The PDK used here is ASAP7 with modified .lib files: the timing, capacitance and power values were changed, while the .lef, .gds and wire RC files are unchanged. All results below are for the modified .lib, and differ from what the original PDK gives.

## src/rtl/mem_arbiter.sv

```systemverilog
// Two-port memory arbiter: CPU (port 0) and loader/DMA (port 1) share one
// single-ported memory with round-robin arbitration and bounded lock tenures.
module mem_arbiter #(
  parameter int LOCK_MAX = 3
) (
  input  logic        clk,
  input  logic        rst,
  input  logic        req0,
  input  logic        req1,
  input  logic        we0,
  input  logic        we1,
  input  logic [13:0] addr0,
  input  logic [13:0] addr1,
  input  logic [9:0]  wdata0,
  input  logic [9:0]  wdata1,
  input  logic        lock0,
  input  logic        lock1,
  output logic        gnt0,
  output logic        gnt1,
  output logic        rvalid0,
  output logic        rvalid1,
  output logic [9:0]  rdata,
  output logic [13:0] mem_addr,
  output logic [9:0]  mem_wdata,
  output logic        mem_read,
  output logic        mem_write,
  input  logic [9:0]  mem_rdata
);

  localparam int CW = $clog2(LOCK_MAX + 1);
  // lock_cnt holds grants already issued in the tenure; the grant that would
  // reach LOCK_MAX is the last one and forces release.
  localparam logic [CW-1:0] CNT_LAST = CW'(LOCK_MAX - 1);
  localparam logic CAN_LOCK = (LOCK_MAX > 1);

  typedef enum logic [1:0] {
    IDLE  = 2'd0,
    LOCK0 = 2'd1,
    LOCK1 = 2'd2
  } state_e;

  state_e        state_q, state_d;
  logic          rr_q, rr_d;
  logic [CW-1:0] lock_cnt_q, lock_cnt_d;
  logic          rvalid0_q, rvalid1_q;
  logic          gnt0_s, gnt1_s;

  // Same-cycle grant selection; nothing is granted while reset is held.
  always_comb begin
    gnt0_s = 1'b0;
    gnt1_s = 1'b0;
    if (rst) begin
      gnt0_s = 1'b0;
      gnt1_s = 1'b0;
    end else begin
      case (state_q)
        IDLE: begin
          if (req0 && req1) begin
            gnt0_s = ~rr_q;
            gnt1_s = rr_q;
          end else begin
            gnt0_s = req0;
            gnt1_s = req1;
          end
        end
        LOCK0:   gnt0_s = req0;
        LOCK1:   gnt1_s = req1;
        default: begin
          gnt0_s = 1'b0;
          gnt1_s = 1'b0;
        end
      endcase
    end
  end

  // Next-state, round-robin pointer and lock tenure bookkeeping.
  always_comb begin
    state_d    = state_q;
    lock_cnt_d = lock_cnt_q;
    if (gnt0_s) begin
      rr_d = 1'b1;
    end else if (gnt1_s) begin
      rr_d = 1'b0;
    end else begin
      rr_d = rr_q;
    end
    case (state_q)
      IDLE: begin
        if (gnt0_s && lock0 && CAN_LOCK) begin
          state_d    = LOCK0;
          lock_cnt_d = CW'(1);
        end else if (gnt1_s && lock1 && CAN_LOCK) begin
          state_d    = LOCK1;
          lock_cnt_d = CW'(1);
        end else begin
          lock_cnt_d = '0;
        end
      end
      LOCK0: begin
        if (!req0) begin
          state_d    = IDLE;
          lock_cnt_d = '0;
          rr_d       = 1'b1;
        end else if (lock0 && (lock_cnt_q < CNT_LAST)) begin
          lock_cnt_d = lock_cnt_q + CW'(1);
        end else begin
          state_d    = IDLE;
          lock_cnt_d = '0;
        end
      end
      LOCK1: begin
        if (!req1) begin
          state_d    = IDLE;
          lock_cnt_d = '0;
          rr_d       = 1'b0;
        end else if (lock1 && (lock_cnt_q < CNT_LAST)) begin
          lock_cnt_d = lock_cnt_q + CW'(1);
        end else begin
          state_d    = IDLE;
          lock_cnt_d = '0;
        end
      end
      default: begin
        state_d    = IDLE;
        lock_cnt_d = '0;
      end
    endcase
  end

  // State registers; a reset mid-read drops the pending rvalid.
  always_ff @(posedge clk or posedge rst) begin
    if (rst) begin
      state_q    <= IDLE;
      rr_q       <= 1'b0;
      lock_cnt_q <= '0;
      rvalid0_q  <= 1'b0;
      rvalid1_q  <= 1'b0;
    end else begin
      state_q    <= state_d;
      rr_q       <= rr_d;
      lock_cnt_q <= lock_cnt_d;
      rvalid0_q  <= gnt0_s & ~we0;
      rvalid1_q  <= gnt1_s & ~we1;
    end
  end

  assign gnt0      = gnt0_s;
  assign gnt1      = gnt1_s;
  assign rvalid0   = rvalid0_q;
  assign rvalid1   = rvalid1_q;
  assign rdata     = mem_rdata;
  assign mem_read  = (gnt0_s & ~we0) | (gnt1_s & ~we1);
  assign mem_write = (gnt0_s & we0) | (gnt1_s & we1);
  assign mem_addr  = gnt0_s ? addr0 : (gnt1_s ? addr1 : 14'h0000);
  assign mem_wdata = gnt0_s ? wdata0 : (gnt1_s ? wdata1 : 10'h000);

endmodule

```

## config.mk

```make
export PLATFORM = asap7
export DESIGN_NAME = mem_arbiter
export DESIGN_NICKNAME = d
export VERILOG_FILES = /design/src/rtl/mem_arbiter.sv
export SDC_FILE = /design/constraint.sdc
export NUM_CORES = 1
export LEC_CHECK = 0
export BC_NLDM_LIB_FILES = /design/modified/asap7sc7p5t_AO_RVT_FF_nldm_211120.lib /design/modified/asap7sc7p5t_INVBUF_RVT_FF_nldm_220122.lib /design/modified/asap7sc7p5t_OA_RVT_FF_nldm_211120.lib /design/modified/asap7sc7p5t_SIMPLE_RVT_FF_nldm_211120.lib /design/modified/asap7sc7p5t_SEQ_RVT_FF_nldm_220123.lib
export BUFFER_PORTS_ARGS = -buffer_cell BUFx4_ASAP7_75t_R
export CORE_MARGIN = 1.2
export CORE_UTILIZATION = 30
export CORNER = BC
export DETAILED_ROUTE_END_ITERATION = 6
export PLACE_DENSITY = 0.79
export SLEW_MARGIN = 15
export SYNTH_ARGS = -nofsm -noshare
export SYNTH_HDL_FRONTEND = slang
export SYNTH_SLANG_ARGS = --single-unit
```

## constraint.sdc

```tcl
# times in ps, capacitances in fF
create_clock -name clk -period 170 [get_ports clk]
set_input_delay 8.5 -clock clk [delete_from_list [all_inputs] [get_ports clk]]
set_output_delay 8.5 -clock clk [all_outputs]
set_load 1 [all_outputs]
```

## asap7_excerpts/config.mk

```make
# From asap7/config.mk (excerpt)
# The design's config.mk overrides what is set with ?=.
export DONT_USE_CELLS          = *x1p*_ASAP7* *xp*_ASAP7*
export DONT_USE_CELLS          += SDF* ICG*
export IO_PLACER_H             ?= M4
export IO_PLACER_V             ?= M5
export MIN_ROUTING_LAYER       ?= M2
export MIN_CLK_ROUTING_LAYER   ?= M4
export MAX_ROUTING_LAYER       ?= M7
```

## asap7_excerpts/tech.lef

```lef
# From asap7/lef/asap7_tech_1x_201209.lef (excerpt)
LAYER M2
  TYPE ROUTING ;
  DIRECTION HORIZONTAL ;
  WIDTH 0.018 ;
  PITCH 0.045 0.036 ;
END M2
LAYER M3
  TYPE ROUTING ;
  DIRECTION VERTICAL ;
  PITCH 0.036 ;
  WIDTH 0.018 ;
END M3
LAYER M4
  TYPE ROUTING ;
  DIRECTION HORIZONTAL ;
  PITCH 0.048 ;
  WIDTH 0.024 ;
END M4
LAYER M5
  TYPE ROUTING ;
  DIRECTION VERTICAL ;
  PITCH 0.048 ;
  WIDTH 0.024 ;
END M5
LAYER M6
  TYPE ROUTING ;
  DIRECTION HORIZONTAL ;
  PITCH 0.064 ;
  WIDTH 0.032 ;
END M6
LAYER M7
  TYPE ROUTING ;
  DIRECTION VERTICAL ;
  PITCH 0.064 ;
  WIDTH 0.032 ;
  TYPE ROUTING ;
  DIRECTION VERTICAL ;
END M7
# From asap7/lef/asap7sc7p5t_28_R_1x_220121a.lef (excerpt)
SITE asap7sc7p5t
  CLASS CORE ;
  SIZE 0.054 BY 0.270 ;
END asap7sc7p5t
```

## asap7_excerpts/setRC.tcl

```tcl
# From asap7/setRC.tcl (excerpt)
# kohm/um and fF/um, for estimates until the routed wires are extracted.
set_layer_rc -layer M2 -resistance 4.62311E-02 -capacitance 1.84542E-01
set_layer_rc -layer M3 -resistance 3.63251E-02 -capacitance 1.53955E-01
set_layer_rc -layer M4 -resistance 2.03083E-02 -capacitance 1.89434E-01
set_layer_rc -layer M5 -resistance 1.93005E-02 -capacitance 1.71593E-01
set_layer_rc -layer M6 -resistance 1.18619E-02 -capacitance 1.76146E-01
set_layer_rc -layer M7 -resistance 1.25311E-02 -capacitance 1.47030E-01
set_wire_rc -signal -resistance 3.23151E-02 -capacitance 1.73323E-01
set_wire_rc -clock -resistance 5.13971E-02 -capacitance 1.44549E-01
```

## asap7_excerpts/modified/cells.lib

```liberty
/* modified .lib (not the original values) */
/* An excerpt, not the whole library; the values are the modified ones that the flow read. Cells:
   for some kinds of gate, the type with the most instances after synthesis of run 1. Some cells of
   the worst setup path after synthesis of run 1 are included. Some of that path's arcs have their
   delay table, with only the index points near the path's slews and loads. Where several tables fit
   an arc's edges, the slowest sets its delay; tables that set no delay on this path are left out.
   Further tables are examples, with their first few index points only. All files have the units and
   conditions of the first. Everything else is left out. */
/* /design/modified/asap7sc7p5t_AO_RVT_FF_nldm_211120.lib (modified) */
library (asap7sc7p5t_AO_RVT_FF_nldm_211120) {
  delay_model : table_lookup;
  capacitive_load_unit (1,ff);
  leakage_power_unit : "1pW";
  time_unit : "1ps";
  voltage_unit : "1V";
  input_threshold_pct_fall : 50;
  input_threshold_pct_rise : 50;
  nom_voltage : 0.77;
  output_threshold_pct_fall : 50;
  output_threshold_pct_rise : 50;
  slew_lower_threshold_pct_fall : 10;
  slew_lower_threshold_pct_rise : 10;
  slew_upper_threshold_pct_fall : 90;
  slew_upper_threshold_pct_rise : 90;
  lu_table_template (delay_template_7x7_x1) {
    variable_1 : input_net_transition;
    variable_2 : total_output_net_capacitance;
  }
  power_lut_template (power_template_7x7_x1) {
    variable_1 : input_transition_time;
    variable_2 : total_output_net_capacitance;
  }
  cell (AO22x2_ASAP7_75t_R) {
    area : 0.1458;
    leakage_power () {
      value : 115.894;
    }
    pin (Y) {
      direction : output;
      function : "(A1 * A2) + (B1 * B2)";
      timing () {
        related_pin : "A2";
        timing_sense : positive_unate;
        timing_type : combinational;
        when : "(A1 * !B1 * B2)";
        cell_fall (delay_template_7x7_x1) {
          index_1 ("5, 10, 20, 40");
          index_2 ("1.44, 2.88");
          values ( \
            "27.0274, 30.6743", \
            "28.6791, 32.3144", \
            "31.9584, 35.5807", \
            "37.3062, 41.0483" \
          );
        }
      }
      internal_power () {
        related_pin : "B2";
        when : "(!A1 * !A2 * B1)";
        rise_power (power_template_7x7_x1) {
          index_1 ("5, 10");
          index_2 ("1.44, 2.88, 5.76");
          values ( \
            "0.355021, 0.370322, 0.388117", \
            "0.34379, 0.358194, 0.376346" \
          );
        }
      }
    }
    pin (A1) {
      direction : input;
      capacitance : 0.538342;
      rise_capacitance : 0.538342;
      fall_capacitance : 0.538006;
    }
    pin (A2) {
      direction : input;
      capacitance : 0.585096;
      rise_capacitance : 0.578106;
      fall_capacitance : 0.585096;
    }
    pin (B1) {
      direction : input;
      capacitance : 0.572818;
      rise_capacitance : 0.572818;
      fall_capacitance : 0.565727;
    }
    pin (B2) {
      direction : input;
      capacitance : 0.60984;
      rise_capacitance : 0.60984;
      fall_capacitance : 0.609806;
    }
  }
  cell (AOI211x1_ASAP7_75t_R) {
    area : 0.17496;
    pin (Y) {
      direction : output;
      function : "(!A1 * !B * !C) + (!A2 * !B * !C)";
      timing () {
        related_pin : "A2";
        timing_sense : negative_unate;
        timing_type : combinational;
        cell_fall (delay_template_7x7_x1) {
          index_1 ("10, 20, 40");
          index_2 ("1.44, 2.88, 5.76");
          values ( \
            "23.2492, 31.7172, 48.6711", \
            "27.5341, 36.1853, 52.9611", \
            "35.2327, 45.0183, 61.7095" \
          );
        }
      }
    }
    pin (A1) {
      direction : input;
      capacitance : 0.860824;
      rise_capacitance : 0.852674;
      fall_capacitance : 0.860824;
    }
    pin (A2) {
      direction : input;
      capacitance : 0.93718;
      rise_capacitance : 0.922316;
      fall_capacitance : 0.93718;
    }
    pin (B) {
      direction : input;
      capacitance : 0.916569;
      rise_capacitance : 0.901236;
      fall_capacitance : 0.916569;
    }
    pin (C) {
      direction : input;
      capacitance : 0.996099;
      rise_capacitance : 0.996099;
      fall_capacitance : 0.994548;
    }
  }
}
/* /design/modified/asap7sc7p5t_INVBUF_RVT_FF_nldm_220122.lib (modified) */
library (asap7sc7p5t_INVBUF_RVT_FF_nldm_211120) {
  lu_table_template (delay_template_7x7_x1) {
    variable_1 : input_net_transition;
    variable_2 : total_output_net_capacitance;
  }
  power_lut_template (power_template_7x7_x1) {
    variable_1 : input_transition_time;
    variable_2 : total_output_net_capacitance;
  }
  cell (BUFx2_ASAP7_75t_R) {
    area : 0.0729;
    leakage_power () {
      value : 83.4995;
    }
    pin (Y) {
      direction : output;
      function : "A";
      timing () {
        related_pin : "A";
        timing_sense : positive_unate;
        timing_type : combinational;
        cell_fall (delay_template_7x7_x1) {
          index_1 ("40, 80, 160");
          index_2 ("5.76, 11.52, 23.04");
          values ( \
            "28.8896, 35.808, 49.1566", \
            "35.733, 42.8429, 56.1561", \
            "45.4407, 52.6913, 66.0435" \
          );
        }
      }
      internal_power () {
        related_pin : "A";
        rise_power (power_template_7x7_x1) {
          index_1 ("5, 10, 20");
          index_2 ("1.44, 2.88");
          values ( \
            "0.288393, 0.301554", \
            "0.279761, 0.29122", \
            "0.272431, 0.280438" \
          );
        }
      }
    }
    pin (A) {
      direction : input;
      capacitance : 0.542419;
      rise_capacitance : 0.542419;
      fall_capacitance : 0.542104;
    }
  }
  cell (INVx1_ASAP7_75t_R) {
    area : 0.04374;
    leakage_power () {
      value : 18.5912;
    }
    pin (Y) {
      direction : output;
      function : "!A";
      timing () {
        related_pin : "A";
        timing_sense : negative_unate;
        timing_type : combinational;
        cell_rise (delay_template_7x7_x1) {
          index_1 ("5, 10, 20");
          index_2 ("0.72, 1.44");
          values ( \
            "8.18542, 11.2978", \
            "10.5148, 13.9481", \
            "13.8113, 18.3718" \
          );
        }
      }
    }
    pin (A) {
      direction : input;
      capacitance : 0.50595;
      rise_capacitance : 0.505922;
      fall_capacitance : 0.50595;
    }
  }
}
/* /design/modified/asap7sc7p5t_OA_RVT_FF_nldm_211120.lib (modified) */
library (asap7sc7p5t_OA_RVT_FF_nldm_211120) {
  lu_table_template (delay_template_7x7_x1) {
    variable_1 : input_net_transition;
    variable_2 : total_output_net_capacitance;
  }
  cell (OAI21x1_ASAP7_75t_R) {
    area : 0.11664;
    leakage_power () {
      value : 68.6809;
    }
    pin (Y) {
      direction : output;
      function : "(!A1 * !A2) + (!B)";
      timing () {
        related_pin : "A1";
        timing_sense : negative_unate;
        timing_type : combinational;
        cell_rise (delay_template_7x7_x1) {
          index_1 ("5, 10");
          index_2 ("0.72, 1.44, 2.88");
          values ( \
            "9.22516, 11.5434, 16.0289", \
            "11.0467, 13.3286, 17.8278" \
          );
        }
      }
    }
    pin (A1) {
      direction : input;
      capacitance : 1.22682;
      rise_capacitance : 1.22682;
      fall_capacitance : 1.21267;
    }
    pin (A2) {
      direction : input;
      capacitance : 1.06813;
      rise_capacitance : 1.06683;
      fall_capacitance : 1.06813;
    }
    pin (B) {
      direction : input;
      capacitance : 1.3651;
      rise_capacitance : 1.36449;
      fall_capacitance : 1.3651;
    }
  }
}
/* /design/modified/asap7sc7p5t_SIMPLE_RVT_FF_nldm_211120.lib (modified) */
library (asap7sc7p5t_SIMPLE_RVT_FF_nldm_250407) {
  lu_table_template (delay_template_7x7) {
    variable_1 : input_net_transition;
    variable_2 : total_output_net_capacitance;
  }
  cell (AND2x2_ASAP7_75t_R) {
    area : 0.08748;
    cell_leakage_power : 91.3895;
    leakage_power () {
      value : 91.3895;
    }
    pin (Y) {
      direction : output;
      function : "(A * B)";
      timing () {
        related_pin : "A";
        timing_sense : positive_unate;
        timing_type : combinational;
        cell_rise (delay_template_7x7) {
          index_1 ("20, 40, 80");
          index_2 ("1.44, 2.88, 5.76");
          values ( \
            "20.1661, 23.0906, 28.1218", \
            "23.0796, 26.0618, 31.1823", \
            "27.0105, 30.0892, 35.284" \
          );
        }
      }
    }
    pin (A) {
      direction : input;
      capacitance : 0.554216;
      rise_capacitance : 0.554216;
      fall_capacitance : 0.543151;
    }
    pin (B) {
      direction : input;
      capacitance : 0.565471;
      rise_capacitance : 0.564616;
      fall_capacitance : 0.565471;
    }
  }
  cell (NAND2x1_ASAP7_75t_R) {
    area : 0.08748;
    cell_leakage_power : 40.8928;
    leakage_power () {
      value : 40.8928;
    }
    pin (Y) {
      direction : output;
      function : "(!A) + (!B)";
      timing () {
        related_pin : "A";
        timing_sense : negative_unate;
        timing_type : combinational;
        cell_rise (delay_template_7x7) {
          index_1 ("5, 10, 20");
          index_2 ("0.72, 1.44");
          values ( \
            "9.22838, 11.6111", \
            "11.1788, 13.5758", \
            "14.6302, 17.4822" \
          );
        }
      }
    }
    pin (A) {
      direction : input;
      capacitance : 0.841604;
      rise_capacitance : 0.841604;
      fall_capacitance : 0.815342;
    }
    pin (B) {
      direction : input;
      capacitance : 0.842829;
      rise_capacitance : 0.841573;
      fall_capacitance : 0.842829;
    }
  }
  cell (OR2x2_ASAP7_75t_R) {
    area : 0.08748;
    cell_leakage_power : 100.391;
    leakage_power () {
      value : 100.391;
    }
    pin (Y) {
      direction : output;
      function : "(A) + (B)";
      timing () {
        related_pin : "A";
        timing_sense : positive_unate;
        timing_type : combinational;
        cell_rise (delay_template_7x7) {
          index_1 ("5, 10");
          index_2 ("1.44, 2.88, 5.76");
          values ( \
            "12.4268, 14.4759, 18.0883", \
            "13.7846, 15.8284, 19.4475" \
          );
        }
      }
    }
    pin (A) {
      direction : input;
      capacitance : 0.62579;
      rise_capacitance : 0.612047;
      fall_capacitance : 0.62579;
    }
    pin (B) {
      direction : input;
      capacitance : 0.623526;
      rise_capacitance : 0.623526;
      fall_capacitance : 0.622903;
    }
  }
  cell (TIEHIx1_ASAP7_75t_R) {
    area : 0.04374;
    cell_leakage_power : 0.709174;
    leakage_power () {
      value : 0.709174;
    }
    pin (H) {
      direction : output;
      function : "1";
    }
  }
}
/* /design/modified/asap7sc7p5t_SEQ_RVT_FF_nldm_220123.lib (modified) */
library (asap7sc7p5t_SEQ_RVT_FF_nldm_220123) {
  lu_table_template (delay_template_7x7) {
    variable_1 : input_net_transition;
    variable_2 : total_output_net_capacitance;
  }
  power_lut_template (passive_power_template_7x1) {
    variable_1 : input_transition_time;
  }
  cell (DFFASRHQNx1_ASAP7_75t_R) {
    area : 0.37908;
    leakage_power () {
      value : 99.1489;
    }
    pin (QN) {
      direction : output;
      function : "IQN";
      timing () {
        related_pin : "CLK";
        timing_sense : non_unate;
        timing_type : rising_edge;
        cell_rise (delay_template_7x7) {
          index_1 ("5, 10, 20");
          index_2 ("0.72, 1.44, 2.88");
          values ( \
            "31.4023, 34.4044, 39.3596", \
            "32.6902, 35.7008, 40.6584", \
            "34.9918, 38.0028, 42.9599" \
          );
        }
      }
    }
    pin (CLK) {
      direction : input;
      capacitance : 0.412585;
      rise_capacitance : 0.412585;
      fall_capacitance : 0.412426;
      internal_power () {
        when : "(!D * !RESETN * !SETN * !QN)";
        rise_power (passive_power_template_7x1) {
          index_1 ("5, 10, 20");
          values ( \
            "0.431505, 0.425261, 0.419214" \
          );
        }
      }
    }
    pin (D) {
      direction : input;
      capacitance : 0.511212;
      rise_capacitance : 0.511212;
      fall_capacitance : 0.508819;
    }
    pin (RESETN) {
      direction : input;
      capacitance : 0.658385;
      rise_capacitance : 0.658385;
      fall_capacitance : 0.656248;
    }
    pin (SETN) {
      direction : input;
      capacitance : 0.954857;
      rise_capacitance : 0.95293;
      fall_capacitance : 0.954857;
    }
    ff (IQN,IQNN) {
      clear : "!SETN";
      clocked_on : "CLK";
      next_state : "!D";
      preset : "!RESETN";
    }
  }
}
```

# results with the modified .lib
Use of the excerpt's cells after synthesis of run 1
{"cell": "AO22x2", "n": 19, "total_area_um2": 2.770}
{"cell": "BUFx2", "n": 13, "total_area_um2": 0.948}
{"cell": "INVx1", "n": 8, "total_area_um2": 0.350}
{"cell": "DFFASRHQNx1", "n": 7, "total_area_um2": 2.654}
{"cell": "AND2x2", "n": 4, "total_area_um2": 0.350}
{"cell": "OAI21x1", "n": 2, "total_area_um2": 0.233}
{"cell": "NAND2x1", "n": 2, "total_area_um2": 0.175}
{"cell": "AOI211x1", "n": 1, "total_area_um2": 0.175}
{"cell": "OR2x2", "n": 1, "total_area_um2": 0.087}
{"cell": "TIEHIx1", "n": 1, "total_area_um2": 0.044}
{"cell": "types not in the excerpt (11)", "n": 20, "total_area_um2": 2.274}
{"cell": "all cells", "n": 78, "total_area_um2": 10.060}

Slew, load and delay along the worst setup path after synthesis of run 1
No wires, ideal clock.
{"block": "synth_launch", "path_type": "reg2out", "launch_clk_at_ps": 0.0}
{"cell": "DFFASRHQNx1", "arc": "CLK to QN", "edge_in_out": "rise to rise", "input_slew_ps": 0.0, "load_fF": 2.33, "arc_delay_ps": 36.2}
{"cell": "AND2x2", "arc": "A to Y", "edge_in_out": "rise to rise", "input_slew_ps": 20.4, "load_fF": 2.47, "arc_delay_ps": 22.3}
{"cell": "AOI211x1", "arc": "A2 to Y", "edge_in_out": "rise to fall", "input_slew_ps": 13.5, "load_fF": 4.91, "arc_delay_ps": 45.2}
{"cell": "BUFx2", "arc": "A to Y", "edge_in_out": "fall to fall", "input_slew_ps": 78.8, "load_fF": 5.85, "arc_delay_ps": 35.6}
{"cell": "AO22x2", "arc": "A2 to Y", "edge_in_out": "fall to fall", "input_slew_ps": 19.3, "load_fF": 1.00, "arc_delay_ps": 30.6}
{"block": "synth_path_end", "arrival_time_ps": 170.0, "t_required_ps": 161.5, "path_slack_ps": -8.5}

# results with the modified .lib
==> run_results.csv, run 1 <==
group,metric,value,unit
worst_setup_path,end_kind,"output pin",
drt,m3_length,153,µm
grt,grt_pass1_vias,1149,
grt,grt_max_degree,21,
synthesis,ys_ff_latch,7,
grt,grt_overflow,0,
synthesis,syn_avg_cell_area,0.129,µm²
synthesis,ys_warn_count,1,
final_layout,fillCellCount,160,
pwr,p_clk_share,14.7,%
final_layout,drive_gt1_share,78.7,%
place,dp_hpwl,349,µm
clock_network,cts.sinks,7,
final_layout,seqCellArea,2.65,µm²
sta,rsz0062_at_grt,"yes",
drt,m2Wirelength,142,µm
sta,drv_slew,0,
worst_setup_path,cp.required,162,ps
place,dpl_cell_area,20.0,µm²
synthesis,synth_ff_type,"DFFASRHQNx1",
floorplan,num_rows,20,
floorplan,core_area,30.9,µm²
drt,first_pass_iters,3,
place,place_inst,203,
drt,num_vias,1174,
synthesis,synthCells,78,
drt,drcViolationCount,0,
floorplan,die-width,8.19,µm
sta,max_freq,5.18,GHz
floorplan,die_y,8.19,µm
final_layout,syn_to_final_growth,111,%
sta,period_minus_slack,193,ps
clock_network,cts_tree,"done",
pwr,power_frac_seq,19.3,%
clock_network,cts_max_path_buffers,2,
grt,grt_use_total,7.26,%
pwr,switching_share,23.9,%
pwr,power_frac_comb,66.0,%
synthesis,synth.distinct_cells,21,
synthesis,synth.most_common_cell,"AO22x2",
pwr,p_switching,0.0863,mW
clock_network,cts-htree-levels,1,
pwr,leakage,12.4,nW
sta,period_share,114,%
floorplan,initial_core_util,32.5,%
worst_setup_path,slowest_delay,37,ps
drt,wl_m4,75,µm
hold_path,min_path_type,"in2async",
floorplan,io_pins,106,
clock_network,cts-root-buf,"BUFx2",
worst_setup_path,cp-start-kind,"flip-flop",
clock_network,cts.clk_slew.worst_paths,10,ps
synthesis,yosys.area.top_type,"AO22x2",
final_layout,fin_cells,209,
drt,final_antenna_net_count,0,
sta,hold_viol_final,0,
clock_network,numCtsBuffers,3,
final_layout,final_area,21.2,µm²
worst_setup_path,worstPathMaxFanout,10,
final_layout,multi_input_area,6.04,µm²
clock_network,postCtsHoldBufs,0,
flow_run,max-cap-violations,0,
status,violations,"setup timing",
worst_setup_path,setup.worst_path.class,"reg2out",
sta,fin_ws,-23.1,ps
final_layout,antenna_cells,0,
drt,wl_per_cell,1.89,µm
sta,tightestPinTransition,25.2,ps
worst_setup_path,path_cells,"AND2x4 > AOI211x1 > BUFx3 > BUFx6f > AO22x2 > BUFx4f",
drt,wirelength,396,µm
drt,drt_iter0_markers,6,
synthesis,syn-cell-area,10.1,µm²
worst_setup_path,slowest_stage,"DFFASRHQNx1",
pwr,peakVddDrop,7.80,mV
place,gp_congestion,0.515,
status,status,"complete, but fails checks",
sta,maxSlewHeadroom,92.1,%
synthesis,yosysTopAreaCellShare,27.5,%
clock_network,clk_latency,27,ps
synthesis,synthTopCellsByArea,"AO22x2 28%, DFFASRHQNx1 26%, BUFx2 9.4%",
synthesis,ys_seq_area_share,26.4,%
worst_setup_path,path_buf_inv,3,
sta,setup_viol,28,
floorplan,die_area,67.1,µm²
worst_setup_path,path_delay_family,"buffers and inverters",
grt,grt_pass1_wl,611,µm
synthesis,async_flop_share,100,%
drt,vias_per_cell,5.62,
pwr,power_per_cell_area,17000,mW/mm²
final_layout,final_nets,236,
place,portBuffers,85,
worst_setup_path,arrival,185,ps
pwr,p_int,0.275,mW
synthesis,synthTopCellsByCount,"19 x AO22x2, 13 x BUFx2, 8 x INVx1",
sta,fin_skew,1.49,ps
==> layer usage <==
metal / vias to the layer above / share of wire, % / global-route usage [%]
M6: 0 / 0 / 0
M1: 455 / - / -
M4: 45 / 19 / 3.71
M7: - / 0 / 0
M3: 123 / 39 / 12.3
M5: 0 / 6.1 / 3.47
M2: 551 / 36 / 16.6
==> repair_timing <==
item | CTS | global route
pin swaps | 0 | 9
setup buffers | 1 | 0
setup endpoints to repair | 28 | 29
gates cloned | 1 | 0
resized for setup | 21 | 19
==> kinds of logic after synthesis <==
| group | after synthesis | share of synthesized area (%) |
|---|---|---|
| simple gates | 12 | 10.6 |
| flops | 7 | 26.4 |
| compound gates | 34 | 47.4 |
| buf+inv | 24 | 15.2 |
| other cells | 1 | 0.435 |
==> worst paths after layout <==
check	start	to	slack, ps	depth (start not counted)
min in group clk	we0	rvalid0	11	3
setup / recovery	state_q[1]	mem_wdata[7]	-23	6
max in group asynchronous	rst	rvalid1	151	3
setup reg to reg	state_q[1]	lock_cnt_q[0]	-0.3	5
hold reg to reg	lock_cnt_q[1]	lock_cnt_q[1]	39	1
hold / removal	rst	rr_q	5	3
==> state kept, by name, summed over array words and instances, names as in the netlist <==
signal	cells
state_q	2
rvalid1	1
rvalid0	1
rr_q	1
lock_cnt_q	2
==> power by group through the flow <==
stage               Sequential, mW  Combinational (mW)  Clock, mW
global placement            0.0705               0.218          0
finish                      0.0696               0.238     0.0532
CTS                         0.0697               0.229     0.0540
detailed placement          0.0707               0.220          0
global route                0.0702               0.247     0.0569
floorplan                   0.0729              0.0936          0
==> layout by cell type (no fill, tap or decap), drive strengths merged, types with 2 or more instances in the layout <==
| master | instances |
|---|---|
| AND2 | 4 |
| OAI21 | 2 |
| TIEHI | 7 |
| INV | 10 |
| BUF | 99 |
| NAND2 | 2 |
| AND3 | 4 |
| DFFASRHQN | 7 |
| AO22 | 25 |
==> per-stage QoR <==
step           total power, mW  hold slack (ps)  worst slack (ps)  setup TNS (ps)  utilization (%)
2_1_floorplan            0.166             9.06             -2.77           -45.3                -
3_3_place_gp             0.289             17.0              2.65               0             64.7
3_5_place_dp             0.291             17.0             -1.86           -23.1             64.7
4_1_cts                  0.353             5.23             -27.6            -641             67.2
5_1_grt                  0.374             5.72             -32.4            -823             68.6
6_report                 0.361             5.40             -23.1            -584             68.6
==> worst register-to-register path: stages, from the launching register on <==
cell and delay (ps):
DFFASRHQNx1 37, AND2x4 21, OA211x2 27, BUFx3 18, AND3x1 26, AO211x2 29
==> cell type report <==
cell class | count | share of cell area [%]
multi-input combinational | 46 | 28.5
sequential | 7 | 12.5
clock buffer | 3 | 1.03
tap | 40 | 5.50
timing repair buffer | 96 | 48.9
tie | 7 | 1.44
clock inverter | 1 | 0.206
inverter | 9 | 1.93
Note: power is estimated with default switching activity, not from simulation.
==> run 2: changes to the inputs <==
Settings changed: CELL_PAD_IN_SITES_DETAIL_PLACEMENT from default to 2, CELL_PAD_IN_SITES_GLOBAL_PLACEMENT from default to 2, CORE_UTILIZATION 30 to 14, PLACE_DENSITY 0.79 to 0.77.
# results with the modified .lib
==> run 2 against run 1 <==
  * The run still ends with setup timing unresolved
  * Sequential power about the same
  * Die area increased by 76%
  * Flip-flop and latch count unchanged
  * Worst setup slack got worse by 7.5 ps
  * Maximum frequency decreased by 3.7%
  * Utilization decreased by 36 points
  * Cell area increased by 6.1%
  * Register-to-register slack got worse by 15 ps
  * Count of clock-buffer cells in the layout unchanged
  * Via count increased by 4.4%
  * Global-route usage decreased by 2.3 points
  * Critical path type unchanged
  * Critical endpoint is now mem_wdata[4]
  * Largest cell class unchanged
==> run_results.csv, run 2 (synthesis results as in run 1) <==
group,metric,value,unit
drt,first_pass_iters,2,
clock_network,numCtsBuffers,3,
sta,max_freq,4.98,GHz
worst_setup_path,crit_path_start,"state_q[1]",
final_layout,reg_top3,"lock_cnt_q (2), state_q (2)",
worst_setup_path,slowest_delay,42,ps
final_layout,final_cell_mix,"58 x BUFx4, 26 x BUFx4f, 25 x AO22x2",
worst_setup_path,end_kind,"output pin",
grt,grt_pass1_vias,1250,
final_layout,antenna_cells,0,
pwr,p_switching,0.0912,mW
worst_setup_path,path_buf_inv,2,
drt,wl_per_cell,2.11,µm
grt,grt_overflow,0,
clock_network,cts_tree,"done",
final_layout,final_common_cell,"BUFx4",
place,place_ws,-6.25,ps
clock_network,cts-htree-levels,1,
worst_setup_path,arrival,192,ps
pwr,power,0.375,mW
sta,rsz0062_at_grt,"yes",
sta,period_share,118,%
drt,m2Wirelength,214,µm
sta,maxSlewHeadroom,91.4,%
floorplan,die-width,10.9,µm
drt,drt_iter0_markers,10,
worst_setup_path,rr_worst_depth,6,
sta,fin_skew,1.06,ps
worst_setup_path,path_cells,"AND2x4 > OA211x2 > BUFx3 > AO22x2 > BUFx4f",
sta,fin_tns_setup,-745,ps
drt,num_vias,1226,
status,status,"complete, but fails checks",
floorplan,num_rows,30,
worst_setup_path,path_delay_family,"compound AO/OA/AOI/OAI gates",
flow_run,max-cap-violations,0,
clock_network,postCtsHoldBufs,0,
worst_setup_path,cp-start-kind,"flip-flop",
pwr,peakVddDrop,2.32,mV
worst_setup_path,cp.required,162,ps
floorplan,die_area,118,µm²
drt,drcViolationCount,0,
sta,fin_ws,-30.6,ps
worst_setup_path,r2r_end,"lock_cnt_q[0]",
final_layout,fillCellCount,406,
worst_setup_path,worstPathMaxFanout,6,
pwr,switching_share,24.3,%
grt,grt_pass1_wl,746,µm
worst_setup_path,crit_end,"mem_wdata[4]",
pwr,power_frac_comb,67.3,%
drt,wirelength,501,µm
worst_setup_path,setup.worst_path.class,"reg2out",
sta,setup_viol,29,
grt,grt_use_total,4.98,%
floorplan,die_y,10.9,µm
pwr,leakage,13.0,nW
sta,hold_viol_final,0,
hold_path,min_path_type,"in2async",
final_layout,syn_to_final_growth,124,%
drt,vias_per_cell,5.15,
final_layout,drive_gt1_share,79.8,%
pwr,power_frac_seq,18.6,%
floorplan,core_area,68.2,µm²
place,portBuffers,85,
floorplan,io_pins,106,
worst_setup_path,slowest_stage,"OA211x2",
drt,wl_m4,78,µm
drt,final_antenna_net_count,0,
clock_network,cts_max_path_buffers,2,
clock_network,cts.clk_slew.worst_paths,10,ps
sta,period_minus_slack,201,ps
clock_network,cts.sinks,7,
place,gp_congestion,0.539,
floorplan,initial_core_util,14.7,%
pwr,power_per_cell_area,16700,mW/mm²
final_layout,final_nets,245,
pwr,p_int,0.283,mW
pwr,p_clk_share,14.2,%
worst_setup_path,regToRegStartpoint,"state_q[1]",
sta,drv_slew,0,
worst_setup_path,r2r_setup_slack,-15,ps
status,violations,"setup timing",
sta,tightestPinTransition,27.6,ps
drt,m3_length,180,µm
worst_setup_path,crit_cells,5,
grt,grt_max_degree,14,
place,dp_hpwl,405,µm
clock_network,cts-root-buf,"BUFx2",
clock_network,clk_latency,27,ps
==> run 2: final cells by class <==
type                    instances  area [µm²]  area share (%)
repair buffers                105        11.1            49.3
multi-input cells              46        6.04            26.8
flip-flops and latches          7        2.65            11.8
well taps                      60        1.75            7.78
inverters                       9       0.408            1.81
tie cells                       7       0.306            1.36
clock buffers                   3       0.219           0.972
clock inverters                 1      0.0437           0.194
==> run 2: what timing repair did <==
| item | in CTS | in global routing |
|---|---|---|
| endpoints found under the setup margin | 29 | 31 |
| gates cloned | 3 | 2 |
| gates resized for setup | 29 | 15 |
| pin swaps | 4 | 10 |
| setup buffers | 4 | 0 |
==> run 2: worst min-delay path by stage <==
stage                       startpoint            end  slack [ps]  cells after the start
after CTS                          rst     state_q[1]           6                      3
after floorplan                    rst  lock_cnt_q[0]           9                      1
after global placement    mem_rdata[2]       rdata[2]          17                      0
after detailed placement  mem_rdata[2]       rdata[2]          17                      0
final                              rst           rr_q           6                      3
after global routing               rst     state_q[1]           6                      3
==> run 2: layer usage <==
| layer | share of wire [%] | vias to the layer above | track usage, % |
|---|---|---|---|
| M1 | - | 473 | - |
| M2 | 43 | 603 | 11.9 |
| M3 | 36 | 113 | 7.59 |
| M4 | 16 | 35 | 3.26 |
| M5 | 5.2 | 2 | 1.93 |
| M6 | 0 | 0 | 0.0531 |
| M7 | 0 | - | 0 |
==> run 2: worst reg2reg max path: cells and delay by family (launching register included) <==
kind	cells	stage delay [ps]
AOI/OAI and AO/OA	2	61
and+or+nand+nor	2	43
DFF	1	37
buffers and inverters	2	32
==> run 2: through the flow <==
| stage | hold slack (ps) | instance area (µm²) | cells | util [%] |
|---|---|---|---|---|
| 2_1_floorplan | 9.06 | 10.4 | 84 | - |
| 3_3_place_gp | 17.0 | 20.8 | 225 | 30.4 |
| 3_5_place_dp | 17.0 | 20.8 | 225 | 30.4 |
| 4_1_cts | 5.66 | 22.1 | 236 | 32.4 |
| 5_1_grt | 6.24 | 22.5 | 238 | 33.0 |
| 6_report | 6.13 | 22.5 | 238 | 33.0 |
==> run 2: power groups by stage <==
stage	clock network (mW)	registers (mW)	logic (mW)
2_1_floorplan	0	0.0729	0.0936
3_3_place_gp	0	0.0706	0.224
3_5_place_dp	0	0.0709	0.225
4_1_cts	0.0544	0.0698	0.243
5_1_grt	0.0561	0.0702	0.261
6_report	0.0530	0.0696	0.252
==> run 3: changes to the inputs <==
Settings changed: CELL_PAD_IN_SITES_DETAIL_PLACEMENT 2 to 0, CELL_PAD_IN_SITES_GLOBAL_PLACEMENT 2 to 1, CORE_UTILIZATION 14 to 19.
# results with the modified .lib
==> run 3 against run 2 <==
  * The flow still finishes with violations (setup timing)
  * Routed wire length fell by 17%
  * Combinational power fell by 7.9%
  * Critical endpoint is now mem_wdata[1]
  * Largest power group unchanged
  * Hold slack got worse by 1.2 ps
  * Register-to-register slack improved by 7 ps
  * Worst setup slack improved by 2.9 ps
  * Critical path type unchanged
  * Via count fell by 4.6%
  * First-iteration DRC count rose by 60%
  * Final cell count fell by 5.9%
==> run_results.csv, run 3 (synthesis results as in run 1) <==
group,metric,value,unit
status,status,"complete, but fails checks",
status,violations,"setup timing",
floorplan,num_rows,26,
grt,grt_max_degree,21,
drt,drcViolationCount,0,
drt,num_vias,1169,
drt,m2Wirelength,136,µm
place,portBuffers,85,
worst_setup_path,setup.worst_path.class,"reg2out",
sta,rsz0062_at_grt,"yes",
worst_setup_path,arrival,189,ps
floorplan,initial_core_util,20.0,%
grt,grt_pass1_vias,1136,
drt,m3_length,158,µm
final_layout,reg_top3,"lock_cnt_q (2), state_q (2)",
sta,setup_viol,28,
final_layout,final_cell_mix,"65 x BUFx4, 20 x BUFx4f, 19 x AO22x2",
hold_path,min_path_type,"in2async",
drt,wl_m4,91,µm
sta,period_share,116,%
final_layout,final_common_cell,"BUFx4",
worst_setup_path,cp.required,162,ps
final_layout,drive_gt1_share,76.2,%
sta,tightestPinTransition,34.0,ps
place,gp_congestion,0.550,
pwr,leakage,12.3,nW
final_layout,syn_to_final_growth,114,%
final_layout,final_core_util,42.8,%
floorplan,io_pins,106,
sta,max_freq,5.06,GHz
sta,fin_skew,1.52,ps
sta,drv_slew,0,
drt,wirelength,417,µm
final_layout,fin_cells,224,
pwr,peakVddDrop,3.01,mV
drt,first_pass_iters,2,
worst_setup_path,cp-start-kind,"flip-flop",
final_layout,multi_input_area,5.95,µm²
worst_setup_path,end_kind,"output pin",
grt,grt_overflow,0,
clock_network,cts_max_path_buffers,2,
clock_network,cts.sinks,7,
final_layout,antenna_cells,0,
pwr,power_per_cell_area,17700,mW/mm²
floorplan,die_area,93.6,µm²
place,place_inst,215,
drt,wl_per_cell,1.86,µm
pwr,power,0.381,mW
floorplan,core_area,50.4,µm²
clock_network,clk_latency,27,ps
clock_network,cts_tree,"done",
sta,period_minus_slack,198,ps
drt,drt_iter0_markers,16,
flow_run,max-cap-violations,0,
clock_network,postCtsHoldBufs,0,
clock_network,cts-root-buf,"BUFx2",
grt,grt_pass1_wl,572,µm
floorplan,die_y,9.68,µm
place,dp_hpwl,359,µm
clock_network,cts-htree-levels,1,
sta,hold_viol_final,0,
grt,grt_use_total,4.95,%
drt,final_antenna_net_count,0,
final_layout,seqCellArea,2.65,µm²
clock_network,numCtsBuffers,3,
final_layout,final_nets,239,
drt,vias_per_cell,5.22,
floorplan,die-width,9.68,µm
final_layout,fillCellCount,231,
sta,fin_ws,-27.7,ps
sta,maxSlewHeadroom,89.4,%
worst_setup_path,worstPathMaxFanout,5,
clock_network,cts.clk_slew.worst_paths,11,ps
## run 3: stage by stage
step	TNS, ps	hold slack, ps	setup WS [ps]	cell area (µm²)
3_3_place_gp	0	17.0	1.52	20.3
4_1_cts	-667	5.14	-29.2	21.0
5_1_grt	-850	5.87	-33.5	21.6
3_5_place_dp	0	17.0	0.515	20.3
2_1_floorplan	-45.3	9.06	-2.77	10.4
6_report	-682	4.89	-27.7	21.6
## run 3: cell type report
cell class	count	share of cell area, %
Tie cell	7	1.42
Timing Repair Buffer	99	48.1
Multi-Input combinational cell	46	27.6
Sequential cell	7	12.3
Tap cell	52	7.03
Inverter	9	1.89
Clock buffer	4	1.69
## run 3: power breakdown
group / leakage [nW] / switching [mW] / internal, mW
logic: 11.7 / 0.0590 / 0.173
registers: 0.383 / 0.00502 / 0.0650
clock network: 0.250 / 0.0224 / 0.0560
total: 12.3 / 0.0864 / 0.294
## run 3: worst paths after layout
check                                   start            end  slack (ps)  depth (start not counted)
worst min-delay path                      rst  lock_cnt_q[1]           5                          3
min in group clk                          we1        rvalid1           9                          3
max in group asynchronous                 rst     state_q[1]         152                          3
worst max register to register     state_q[1]  lock_cnt_q[0]          -8                          6
worst min register to register  lock_cnt_q[1]  lock_cnt_q[1]          38                          1
worst max-delay path               state_q[1]   mem_wdata[1]         -28                          6
## run 3: layer usage
| metal | share of wire [%] | GRT usage (%) | up-vias |
|---|---|---|---|
| M6 | 0 | 0 | 0 |
| M2 | 33 | 9.87 | 563 |
| M3 | 38 | 8.73 | 103 |
| M4 | 22 | 3.09 | 42 |
| M1 | - | - | 461 |
| M5 | 7.4 | 2.75 | 0 |
| M7 | 0 | 0 | - |
## run 3: what timing repair did
action	CTS	global route
pin swaps	0	6
gates cloned	0	2
setup endpoints to repair	29	29
setup buffers	0	3
gates resized for setup	21	6
## run 3: critical path: stages, from the launching register on
cell and delay (ps):
DFFASRHQNx1 38, AND2x4 21, AOI211x1 23, BUFx3 22, BUFx3 16, AO22x2 28
BUFx4f 14
